### src/rtl/conv_window_buffer.sv
// Sliding-window shift memory exposing the newest SIZE samples as parallel taps to the MAC array.
// Latency: win_data mirrors the shift register directly; win_valid/fill_count update one cycle after the accepted write.
// Backpressure: s_ready is held low while a full window waits to be consumed (or reused), and while clear is high.
// Build option: define CONV_WINDOW_CLR_ZERO_EN to zero the tap memory on reset and clear.

module conv_window_buffer #(
  parameter int WIDTH   = 16,
  parameter int SIZE    = 8,
  parameter int LOGSIZE = 3
) (
  input  logic                         clk,
  input  logic                         reset_n,
  input  logic                         clear,
  input  logic [WIDTH-1:0]             s_data,
  input  logic                         s_valid,
  output logic                         s_ready,
  output logic [SIZE-1:0][WIDTH-1:0]   win_data,
  output logic                         win_valid,
  input  logic                         win_ready,
  input  logic                         win_reuse,
  output logic [LOGSIZE:0]             fill_count
);

  typedef enum logic [1:0] {
    ST_FILL  = 2'd0,
    ST_FULL  = 2'd1,
    ST_STALE = 2'd2
  } state_t;

  localparam logic [LOGSIZE:0] CNT_FULL = (LOGSIZE+1)'(SIZE);
  localparam logic [LOGSIZE:0] CNT_LAST = (LOGSIZE+1)'(SIZE - 1);

  state_t                     state, state_nxt;
  logic [LOGSIZE:0]           count_nxt;
  logic [SIZE-1:0][WIDTH-1:0] mem;
  logic                       wr_en;
  logic                       consume;

  // Taps are the shift register itself, no extra pipeline stage.
  assign win_data = mem;
  assign consume  = win_valid & win_ready;
  assign wr_en    = s_valid & s_ready;

  // Accept a sample unless a held window would be disturbed before it is taken.
  always_comb begin
    s_ready = 1'b1;
    if (clear) begin
      s_ready = 1'b0;
    end else if (state == ST_FULL) begin
      s_ready = win_ready & ~win_reuse;
    end
  end

  // Next state and fill count; clear overrides every other event.
  always_comb begin
    state_nxt = state;
    count_nxt = fill_count;
    if (clear) begin
      state_nxt = ST_FILL;
      count_nxt = '0;
    end else begin
      if (wr_en && fill_count != CNT_FULL) begin
        count_nxt = fill_count + 1'b1;
      end
      unique case (state)
        ST_FILL: begin
          if (wr_en && fill_count == CNT_LAST) begin
            state_nxt = ST_FULL;
          end
        end
        ST_FULL: begin
          // Reuse keeps the window; a same-cycle write slides it; otherwise wait for data.
          if (consume && !win_reuse && !wr_en) begin
            state_nxt = ST_STALE;
          end
        end
        ST_STALE: begin
          if (wr_en) begin
            state_nxt = ST_FULL;
          end
        end
        default: begin
          state_nxt = ST_FILL;
        end
      endcase
    end
  end

  // Control registers: state, registered win_valid and fill_count.
  always_ff @(posedge clk or negedge reset_n) begin
    if (!reset_n) begin
      state      <= ST_FILL;
      win_valid  <= 1'b0;
      fill_count <= '0;
    end else begin
      state      <= state_nxt;
      win_valid  <= (state_nxt == ST_FULL);
      fill_count <= count_nxt;
    end
  end

`ifdef CONV_WINDOW_CLR_ZERO_EN
  // Shift register with reset and clear flush so taps read zero when empty.
  always_ff @(posedge clk or negedge reset_n) begin
    if (!reset_n) begin
      mem <= '0;
    end else if (clear) begin
      mem <= '0;
    end else if (wr_en) begin
      for (int i = SIZE - 1; i > 0; i--) begin
        mem[i] <= mem[i-1];
      end
      mem[0] <= s_data;
    end
  end
`else
  // Shift register without reset; only win_valid-qualified taps are meaningful.
  always_ff @(posedge clk) begin
    if (wr_en) begin
      for (int i = SIZE - 1; i > 0; i--) begin
        mem[i] <= mem[i-1];
      end
      mem[0] <= s_data;
    end
  end
`endif

endmodule

### config.mk
export PLATFORM = asap7
export DESIGN_NAME = conv_window_buffer
export DESIGN_NICKNAME = d
export VERILOG_FILES = /design/src/rtl/conv_window_buffer.sv
export SDC_FILE = /design/constraint.sdc
export NUM_CORES = 1
export LEC_CHECK = 0
export CAP_MARGIN = 20
export CORE_MARGIN = 2.5
export CORE_UTILIZATION = 36
export CORNER = TC
export DETAILED_ROUTE_END_ITERATION = 12
export DONT_BUFFER_PORTS = 1
export GPL_ROUTABILITY_DRIVEN = 0
export PLACE_DENSITY = 0.51
export SLEW_MARGIN = 0
export SYNTH_ARGS = -nofsm -noshare
export SYNTH_HDL_FRONTEND = slang
export SYNTH_SLANG_ARGS = --single-unit
### constraint.sdc
# times in ps, capacitances in fF
create_clock -name clk -period 710 [get_ports clk]
set_input_delay 71 -clock clk [delete_from_list [all_inputs] [get_ports clk]]
set_output_delay 71 -clock clk [all_outputs]
set_load 10 [all_outputs]
### Yosys cells after proc, flatten, opt, wreduce, memory -nomap -nowiden

Cells that the tools add are included.

* add/subtract/negate cells: 1
* equality and inequality tests: 5
* multiplexer cells: 9
* bitwise operators: 4
* reductions and logical operators: 8

Operator list (number)
* two-way mux 2 bit: 4
* two-way mux 4 bit: 2
* one-hot mux 2 bit (3 select lines): 1
* adder 4 x 1 -> 4 bit, second input constant: 1
* == test 2 x 1 -> 1 bit, second input constant: 2
* == test 4 x 3 -> 1 bit, second input constant: 1
* logical AND 1 bit: 4
* inequality test 4 bit, second input constant: 1
* AND 1 bit: 3
* == test 2 bit, second input constant: 1
* logical NOT 1 bit: 2
* logical NOT 2 bit: 1
* two-way mux 1 bit: 2
* nonzero test 2 bit: 1
* NOT 1 bit: 1

* bits in registers: 135
* input port bits: 22
* output and inout bits: 134
* word-level logic and storage cells: 38

### Longest topological paths before layout

Gate-level depths: netlist (run 1).

* depth in word-level cells: 11
* gate-level depth with buffers: 6
* depth with buffers taken out: 4

### Worst setup path after synthesis (run 1)

Ideal clock, no wire load.

* path type: register to register
* start point: register state[0]
* end point: register fill_count[2]
* library setup time: 22.9 ps
* arrival: 241.1 ps
* required time: 687.1 ps
* path slack: 446.0 ps
* cell stages (with the launch flop): 6
* buffers on the path: 1
* period minus slack after synthesis: 264.0 ps
* cell sequence: DFFASRHQNx1 > INVx4 > OA211x2 > BUFx3 > OR5x1 > OAI21x1

* word-level cells in the longest chain between the ends: 6

Ends and longest elaborated chain
* start: declaration: line 33 `state_t state, state_nxt;`
* start signal: assignment: line 96 `state <= state_nxt;`
* == test 2 x 1 -> 1 bit: line 49 `end else if (state == ST_FULL) begin`
* two-way mux 1 bit: line 49
* two-way mux 1 bit: line 47 `if (clear) begin`
* AND 1 bit: line 42 `assign wr_en = s_valid & s_ready;`
* logical AND 1 bit: line 62 `if (wr_en && fill_count != CNT_FULL) begin`
* nonzero test 2 bit (no line)
* end signal: assignment: line 98 `fill_count <= count_nxt;`
* end: declaration: line 21 `output logic [LOGSIZE:0] fill_count`

No other way between the ends.
A chain may end at the register's enable or synchronous reset.

### Worst setup path in the final report (run 1)

* start point: register state[1]
* end point: register mem (netlist bit win_data[57])

* word-level cells in the longest chain between the ends: 4

Ends and longest elaborated chain
* == test 2 x 1 -> 1 bit: line 49
* two-way mux 1 bit: line 49
* two-way mux 1 bit: line 47
* AND 1 bit: line 42
* end signal: indexed assignment: line 121 `mem[i] <= mem[i-1];`
* end: declaration: line 35 `logic [SIZE-1:0][WIDTH-1:0] mem;`

No other way between the ends.

==> key figures, run 1 <==
Worst setup path
  – Worst r2r src: state[1]
  – Setup crit start kind: register
  – CP required: 779 ps
  – CP cell instances: INVx1 -> AO211x2 -> AND2x2 -> BUFx10 -> OA21x2
  – Worst stage delay on the critical path: 111 ps
  – CP max stage cell: AND2x2
  – Crit path max fanout: 67
  – Crit path from: state[1]
  – Crit. End Element: register
  – WS Path Type: reg2reg
  – Critical path arrival: 454 ps

Place
  – Post-place setup slack: 325 ps
  – Port Buf Inserts: 0
  – DP HPWL: 1360 um

Drt
  – First-pass DRT Iterations: 4
  – DR vias: 4943
  – M2 wire length: 675 um
  – Total wire length: 1890 um
  – Post-route DRC: 0
  – DRT iter0 DRCs: 96
  – M3 wire length: 787 um
  – Drt via density: 6.92
  – WL per Instance: 2.65 um
  – M4 wire length: 345 um
  – ANT nets after route: 0

Global routing
  – M3 Use GR: 10.2%
  – Number of global-route vias before repair: 4390
  – Most Crowded Layer GR: M2
  – Total track usage: 5.82%
  – M4 usage: 5.91%
  – First-pass GRT wire length: 2720 um
  – GR M2 Demand/Resource: 11.0%
  – Grt total ovfl: 0
  – Pin count of the biggest net entering global routing: 131

Cells and area
  – Commonest non-fill, non-tap cells in the layout: INVx1, OR3x1, OA21x2, DFFHQNx1, BUFx10
  – Final nets: 617
  – Ant. Diodes: 0
  – Commonest non-fill, non-tap cell in the layout: INVx1
  – Synth-to-Final Area Change: 8.10%
  – Final Util: 40.0%
  – Fraction of layout cells with a size suffix above 1: 29.8%
  – Fill count: 1048

Power and ir drop
  – Sequential fraction of design power: 37.2%
  – Switch share: 41.5%
  – Worst vdd ir: 2130 uV
  – Cell-internal power: 460 uW
  – Logic pwr share: 33.7%
  – Static Leakage: 69.8 nW
  – Power density over the cells: 9440 mW/mm^2
  – Clock share of power: 29.1%
  – Total power: 788 uW
  – Switching power: 327 uW

Synth
  – Seq/Total Area, Yosys: 51.3%
  – Synth cell types: 25
  – Cells after Synth: 604
  – Syn Area/Cell: 0.128 sq um
  – Yosys reg bits: 134
  – Most used DFF post-synth: DFFHQNx1
  – Mapped Area: 77.2 sq um
  – Async set-reset flop share out of synthesis: 4.48%
  – YS warnings: 1

STA
  – Worst slew pin tran: 251 ps
  – Relative slew slack: 21.5%
  – Max-slew violation count: 0
  – Clock period minus worst slack: 386 ps
  – Fmax achieved: 2.59 GHz
  – Post-route setup slack: 324 ps
  – Setup TNS: 0 ps
  – Period utilisation layout: 54.3%
  – Clock skew: 5.30 ps
  – Final setup vio count: 0
  – Final Hold Fails: 0
  – RSZ-0062 raised after global routing: no

Floorplan
  – Initial core utilization: 37.0%
  – Die H: 19.6 um
  – Die Width: 19.6 um
  – Io pins: 156
  – Rows: 53
  – Die Footprint: 386 sq um
  – Core Box Area: 209 sq um

Clocking
  – Postcts setup bufs: 0
  – Root buffer cell: BUFx4
  – CTS tree: done
  – Clk Latency, worst-skew pair: 84 ps
  – Sink Count: 134
  – Total CTS buffers: 17
  – Clock Tree Buf Depth: 2
  – Clock H-tree levels: 4
  – Worst-path clk slew: 16 ps

Min path
  – Min-delay worst type: in2async

Outcome
  – Status: complete, no violations

Job
  – Max cap viols: 0
-- metal layers --
| metal | up-vias | share of wire [%] |
|---|---|---|
| M1 | 1913 | - |
| M2 | 2597 | 36 |
| M3 | 343 | 42 |
| M4 | 90 | 18 |
| M5 | 0 | 4.2 |
| M6 | 0 | 0 |
| M7 | - | 0 |
-- Yosys cell counts (2+ instances only) --
library cell  number  share of area [%]
AND4x1             3               0.40
OA211x2            2               0.30
OA21x2           129                 17
BUFx6f            10                1.9
DFFASRHQNx1        6                2.9
AND3x1             3               0.34
DFFHQNx1         128                 48
OAI21x1            2               0.30
OR4x1              2               0.26
INVx1            137                7.8
BUFx2             29                2.7
BUFx3              3               0.34
AND2x2             6               0.68
OR3x1            130                 15
AO21x1             4               0.45
-- flip-flops by register name (all words and copies together), names as in the netlist --
register	count
fill_count	4
state	2
win_data	128
-- cells by family after synthesis --
family                 share of synthesized area [%]
buffers and inverters                           12.8
and+or+nand+nor                                 16.9
AOI/OAI and AO/OA                               18.9
DFF                                             51.3
other                                         0.0566
-- power by group through the flow --
stage                     sequential [mW]  clock [mW]  combinational (mW)
after floorplan                     0.300           0               0.247
after detailed placement            0.300           0               0.269
after global routing                0.295       0.240               0.276
after CTS                           0.294       0.232               0.270
final                               0.293       0.229               0.265
after global placement              0.300           0               0.267
-- cell type report --
type / count / area (sq um) / share of cell area [%]
inverter: 138 / 6.08 / 7.28
clock inverter: 14 / 2.04 / 2.45
tap: 106 / 3.09 / 3.70
sequential: 134 / 39.6 / 47.4
multi-input combinational: 289 / 27.7 / 33.1
timing repair buffer: 9 / 0.933 / 1.12
tie: 6 / 0.262 / 0.314
clock buffer: 18 / 3.81 / 4.56
-- worst max-delay path: cells and delay by family, from the launching register on --
| kind | cells | cell delay [ps] |
|---|---|---|
| buf+inv | 2 | 100 |
| flops | 1 | 69 |
| simple gates | 1 | 111 |
| compound gates | 2 | 66 |
-- timing repair --
item | CTS | global route
endpoints found under the hold margin | 10 | 1
hold buffers | 5 | 1
gates resized for setup | 0 | 0
-- stage by stage --
stage                     hold WS [ps]  cell area [sq um]  instances
after floorplan                   49.8               77.4        609
after global placement            50.0               77.2        676
after detailed placement          50.0               77.2        676
after CTS                         2.95               83.4        713
after global routing              6.39               83.5        714
final                             11.3               83.5        714
-- worst paths after layout --
kind                                 endpoint  slack, ps  depth (start not counted)
worst max-delay path             win_data[57]        324                          5
worst min-delay path                 state[0]         11                          3
worst max register to register   win_data[57]        324                          5
worst min register to register  fill_count[3]         78                          2
max in group asynchronous       fill_count[2]        677                          3
min in group clk                fill_count[0]         12                          2
(Power assumes the default switching activity.)
==> run 2, diff against run 1 <==
- clock period: 710 -> 402 ps (I/O delays scaled with it)
==> key figures, run 2 (synthesis results as in run 1) <==
Clocking
  – Clock H-tree levels: 4 (unchanged)
  – Sink Count: 134 (unchanged)
  – Postcts setup bufs: 0 (unchanged)
  – Clock Tree Buf Depth: 2 (unchanged)
  – Clk Latency, worst-skew pair: 83 ps (about the same)
  – Worst-path clk slew: 15 ps (about the same)
  – CTS tree: done
  – Total CTS buffers: 17 (unchanged)
  – Root buffer cell: BUFx4

Global routing
  – Number of global-route vias before repair: 4568 (+4.1%)
  – First-pass GRT wire length: 2770 um (+1.7%)
  – Total track usage: 5.89% (+0.068 points)
  – Pin count of the biggest net entering global routing: 131 (unchanged)
  – Grt total ovfl: 0 (unchanged)

Place
  – Port Buf Inserts: 0 (unchanged)
  – DP HPWL: 1400 um (+2.6%)

Cells and area
  – Max reg flops: 128 (unchanged)
  – Register area: 39.6 sq um (unchanged)
  – Commonest non-fill, non-tap cells in the layout: INVx1, OR3x1, OA21x2, DFFHQNx1, BUFx2
  – Area occupied by multi-input gates: 27.7 sq um (unchanged)
  – Ant. Diodes: 0 (unchanged)
  – Commonest non-fill, non-tap cell in the layout: INVx1
  – Final nets: 661 (+7.1%)
  – Fraction of layout cells with a size suffix above 1: 34.5% (+4.7 points)
  – Fill count: 1000 (-4.6%)
  – Synth-to-Final Area Change: 11.3%

Floorplan
  – Die H: 19.6 um (unchanged)
  – Initial core utilization: 37.0% (unchanged)
  – Core Box Area: 209 sq um (unchanged)
  – Rows: 53 (unchanged)
  – Die Footprint: 386 sq um (unchanged)
  – Die Width: 19.6 um (unchanged)
  – Io pins: 156 (unchanged)

Drt
  – M3 wire length: 804 um (+2.2%)
  – M2 wire length: 679 um (+0.59%)
  – WL per Instance: 2.56 um (-3.4%)
  – Drt via density: 6.82 (-1.5%)
  – DR vias: 5168 (+4.6%)
  – M4 wire length: 363 um (+5.2%)
  – DRT iter0 DRCs: 148 (+54%)
  – Total wire length: 1940 um (+2.5%)
  – Post-route DRC: 0 (unchanged)
  – DR top layer: M5
  – First-pass DRT Iterations: 4 (unchanged)
  – ANT nets after route: 0 (unchanged)

STA
  – Clock period minus worst slack: 332 ps (-53.5 ps)
  – RSZ-0062 raised after global routing: no
  – Setup TNS: 0 ps (unchanged)
  – Max-slew violation count: 0 (unchanged)
  – Final setup vio count: 0 (unchanged)
  – Clock skew: 5.37 ps (+0.0666 ps)
  – Period utilisation layout: 82.6% (+28 points)
  – Min Hold Slack: 6.59 ps (-4.71 ps)
  – Final Hold Fails: 0 (unchanged)
  – Fmax achieved: 3.01 GHz (+16%)
  – Relative slew slack: 32.2% (+11 points)
  – Worst slew pin tran: 217 ps (-34.3 ps)

Worst setup path
  – WP buf/inv: 3 (+1)
  – Setup crit start kind: register
  – Top Family by Delay on Critical Path: buffers and inverters
  – Critical path arrival: 408 ps (-46 ps)
  – CP max stage cell: OA211x2
  – Worst stage delay on the critical path: 81 ps (-30 ps)
  – Crit path max fanout: 25 (-63%)
  – Crit. End Element: register
  – CP cell instances: INVx4 -> OA211x2 -> BUFx3 -> OR3x1 -> BUFx2 -> OA21x2
  – CP required: 478 ps (-301 ps)
  – WS Path Type: reg2reg

Power and ir drop
  – Static Leakage: 73.8 nW (+5.6%)
  – Worst vdd ir: 3390 uV (+59%)
  – Power density over the cells: 16100 mW/mm^2 (+70%)

Job
  – Max cap viols: 0 (unchanged)

Outcome
  – Status: complete, no violations

Min path
  – Min-delay worst type: in2reg
==> run 2: changes by cell type in the layout (fill, tap and decap cells not counted), sizes merged <==
cell and delta:
BUF +49, CKINVDC -3, INV -2
==> run 2: layer usage <==
layer | GRT usage (%) | vias up
M3 | 10.4 | 358
M2 | 11.0 | 2724
M4 | 5.89 | 85
M6 | 0 | 0
M5 | 1.94 | 0
M1 | - | 2001
M7 | 0 | -
==> run 2: final timing paths <==
path                                from            end  slack, ps  cells after the start
setup / recovery                state[0]   win_data[10]         70                      6
hold / removal                 win_ready  fill_count[3]          7                      3
setup reg to reg                state[0]   win_data[10]         70                      6
hold reg to reg            fill_count[3]  fill_count[3]         80                      2
max in group asynchronous        reset_n  fill_count[1]        364                      5
min in group asynchronous        reset_n  fill_count[0]         15                      5
==> run 2: worst min-delay path, delay by kind of cell <==
kind | cells | cell delay, ps
compound gates | 2 | 46
simple gates | 1 | 16
==> run 2: through the flow <==
step	worst slack, ps	area [sq um]	instances	util (%)	power (mW)
floorplan	138	77.4	609	-	0.966
CTS	69.9	85.9	758	41.2	1.40
global route	56.0	85.9	758	41.2	1.42
detailed placement	90.7	77.6	680	37.2	1.01
global placement	98.9	77.6	680	37.2	1.00
finish	70.0	85.9	758	41.2	1.38
==> run 2: cell type report <==
type / instances / area share (%)
flip-flops and latches: 134 / 46.1
multi-input cells: 289 / 32.2
inverters: 138 / 7.07
repair buffers: 53 / 4.95
clock buffers: 23 / 4.89
well taps: 106 / 3.60
clock inverters: 9 / 0.916
tie cells: 6 / 0.305
==> run 2: what timing repair did <==
item | in CTS | in global routing
gates resized for setup | 0 | 0
hold buffers | 46 | 0
endpoints found under the hold margin | 28 | 0
==> run 2: power breakdown <==
group / internal (mW) / switching [mW]
Sequential: 0.499 / 0.0193
Combinational: 0.0997 / 0.376
Clock: 0.221 / 0.165
Total: 0.820 / 0.560
==> run 3, diff against run 2 <==
- ABC_AREA: unset -> 1
- PLACE_DENSITY: 0.51 -> 0.52
- clock period: 402 -> 300 ps (I/O delays scaled with it)
==> key figures, run 3 <==
Outcome
  – Status: complete, no violations

STA
  – Period utilisation layout: 96.7% (+14 points)
  – Min Hold Slack: 4.37 ps (-2.22 ps)
  – Fmax achieved: 3.45 GHz (+14%)
  – RSZ-0062 raised after global routing: no
  – Post-route setup slack: 9.83 ps (-60.2 ps)
  – Clock period minus worst slack: 290 ps (-41.8 ps)
  – Max-slew violation count: 0 (unchanged)
  – Clock skew: 5.75 ps (+0.383 ps)
  – Final Hold Fails: 0 (unchanged)
  – Relative slew slack: 49.9% (+18 points)
  – Worst slew pin tran: 160 ps (-56.6 ps)
  – Setup TNS: 0 ps (unchanged)
  – Final setup vio count: 0 (unchanged)

Cells and area
  – Max reg flops: 128 (unchanged)
  – Commonest non-fill, non-tap cell in the layout: INVx1
  – Synth-to-Final Area Change: 17.4%
  – Ant. Diodes: 0 (unchanged)
  – Fraction of layout cells with a size suffix above 1: 22.7% (-12 points)
  – Final nets: 699 (+5.7%)
  – Final std cells w/o fill: 794 (+4.7%)
  – Final Cell Area: 89.0 sq um (+3.6%)
  – Commonest non-fill, non-tap cells in the layout: INVx1, NOR2x1, DFFHQNx1, AO21x1, BUFx2

Synth
  – Area contributors post-synth: DFFHQNx1, NOR2x1, AO21x1
  – Yosys reg bits: 134 (unchanged)
  – Seq/Total Area, Yosys: 52.2% (+0.95 points)
  – Cell accounting for the most synthesized area: DFFHQNx1
  – Yosys top cell area share: 49.2% (+0.89 points)
  – Top-count cell post-synth: INVx1
  – Syn Area/Cell: 0.128 sq um (-0.16%)
  – Most used DFF post-synth: DFFHQNx1
  – Synth cell types: 24 (-4.0%)
  – Async set-reset flop share out of synthesis: 4.48% (unchanged)
  – Cells after Synth: 594 (-1.7%)
  – Mapped Area: 75.8 sq um (-1.8%)
  – YS warnings: 1 (unchanged)
  – Top post-synthesis cells by count: INVx1, NOR2x1, DFFHQNx1, AO21x1, AO21x2

Global routing
  – Pin count of the biggest net entering global routing: 86 (-34%)
  – Total track usage: 5.31% (-0.58 points)
  – First-pass GRT wire length: 2490 um (-10%)
  – Grt total ovfl: 0 (unchanged)
  – Number of global-route vias before repair: 4270 (-6.5%)

Drt
  – Total wire length: 1680 um (-13%)
  – ANT nets after route: 0 (unchanged)
  – DRT iter0 DRCs: 103 (-30%)
  – DR vias: 4622 (-11%)
  – First-pass DRT Iterations: 4 (unchanged)
  – Post-route DRC: 0 (unchanged)
  – Drt via density: 5.82 (-15%)
  – WL per Instance: 2.12 um (-17%)

Floorplan
  – Rows: 53 (unchanged)
  – Core Box Area: 207 sq um (-0.74%)
  – Die H: 19.5 um (-0.68%)
  – Die Footprint: 381 sq um (-1.3%)
  – Initial core utilization: 36.6% (-0.40 points)
  – Die Width: 19.5 um (-0.68%)
  – Io pins: 156 (unchanged)

Worst setup path
  – Crit path from: state[1]
  – Worst r2r src: state[1]
  – Critical path arrival: 358 ps (-50 ps)
  – R2R setup slack: 10 ps (-60 ps)
  – RR Endpoint: win_data[112]
  – Setup crit start kind: register
  – R2R cell count: 7 (+1)
  – CP required: 368 ps (-110 ps)
  – Crit. End Element: register
  – WS Path Type: reg2reg
  – Crit path max fanout: 85 (+240%)

Place
  – Placed Cells: 686 (+0.88%)
  – Area post-placement: 77.0 sq um (-0.81%)
  – Port Buf Inserts: 0 (unchanged)
  – DP HPWL: 1280 um (-8.8%)
  – Post-place setup slack: 34.4 ps (-56.3 ps)

Clocking
  – Root buffer cell: BUFx4
  – Clk Latency, worst-skew pair: 83 ps (about the same)
  – Worst-path clk slew: 15 ps (about the same)
  – Clock Tree Buf Depth: 2 (unchanged)
  – Postcts setup bufs: 0 (unchanged)
  – Total CTS buffers: 17 (unchanged)
  – Clock H-tree levels: 4 (unchanged)
  – Sink Count: 134 (unchanged)
  – CTS tree: done

Power and ir drop
  – Worst vdd ir: 4620 uV (+36%)
  – Switch share: 39.0% (-1.6 points)
  – Sequential fraction of design power: 37.4% (-0.2 points)
  – Power density over the cells: 23200 mW/mm^2 (+45%)
  – Cell-internal power: 1.26 mW (+54%)
  – Logic pwr share: 31.5% (-2.9 points)
  – Switching power: 805 uW (+44%)
  – Static Leakage: 75.2 nW (+1.9%)
  – Clock share of power: 31.1% (+3.1 points)

Min path
  – Min-Delay Endpoint: win_data[15]
  – Hold Startpoint: s_data[15]
  – Hold Crit Depth: 4 (+1)
  – Min-delay worst type: in2reg

Job
  – Max cap viols: 0 (unchanged)
[run 3: routing by layer]
layer / global-route usage [%] / wire length (um)
M3: 9.42 / 696
M4: 5.34 / 312
M7: 0 / 0
M2: 9.76 / 597
M6: 0 / 0
M5: 1.86 / 78
[run 3: power by group through the flow]
stage	registers [mW]	clock network, mW	logic, mW
floorplan	0.779	0	0.599
finish	0.772	0.643	0.652
global route	0.779	0.667	0.677
CTS	0.773	0.651	0.660
detailed placement	0.789	0	0.636
global placement	0.789	0	0.634
[run 3: cell type report]
type	instances	area, sq um
clock inverters	1	0.0729
well taps	106	3.09
inverters	141	6.20
clock buffers	29	6.27
repair buffers	87	7.12
fillers	978	118
flip-flops and latches	134	39.6
tie cells	6	0.262
multi-input cells	290	26.4
[run 3: logic make-up after synthesis]
family | synth area share (%)
buffers and inverters | 12.9
DFF | 52.2
AOI/OAI and AO/OA | 17.1
other | 0.0577
xor gates and xnor gates | 0.423
and+or+nand+nor | 17.3
[run 3: how the worst max path moves through the flow]
stage,to,slack (ps),cells after the start
final,win_data[112],10,7
after global routing,win_data[112],12,7
after CTS,s_ready,21,4
after detailed placement,win_data[55],34,7
after global placement,win_data[55],38,7
after floorplan,win_data[16],20,8
[run 3: critical path, stage by stage, from the launching register on]
cell	delay [ps]
DFFASRHQNx1	71
INVx2	18
NOR2x1	13
AOI21x1	22
NAND2x2	20
BUFx24	35
NOR2x1	25
AO21x1	21
[run 3: repair_timing]
action / CTS / global route
resized for setup: 0 / 0
hold buffers: 78 / 0
endpoints found under the hold margin: 32 / 0
setup endpoints to repair: 0 / 0
[run 3: stage by stage]
step	power [mW]	util [%]
finish	2.07	43.0
global route	2.12	43.0
CTS	2.08	43.0
detailed placement	1.43	37.2
global placement	1.42	37.2
floorplan	1.38	-
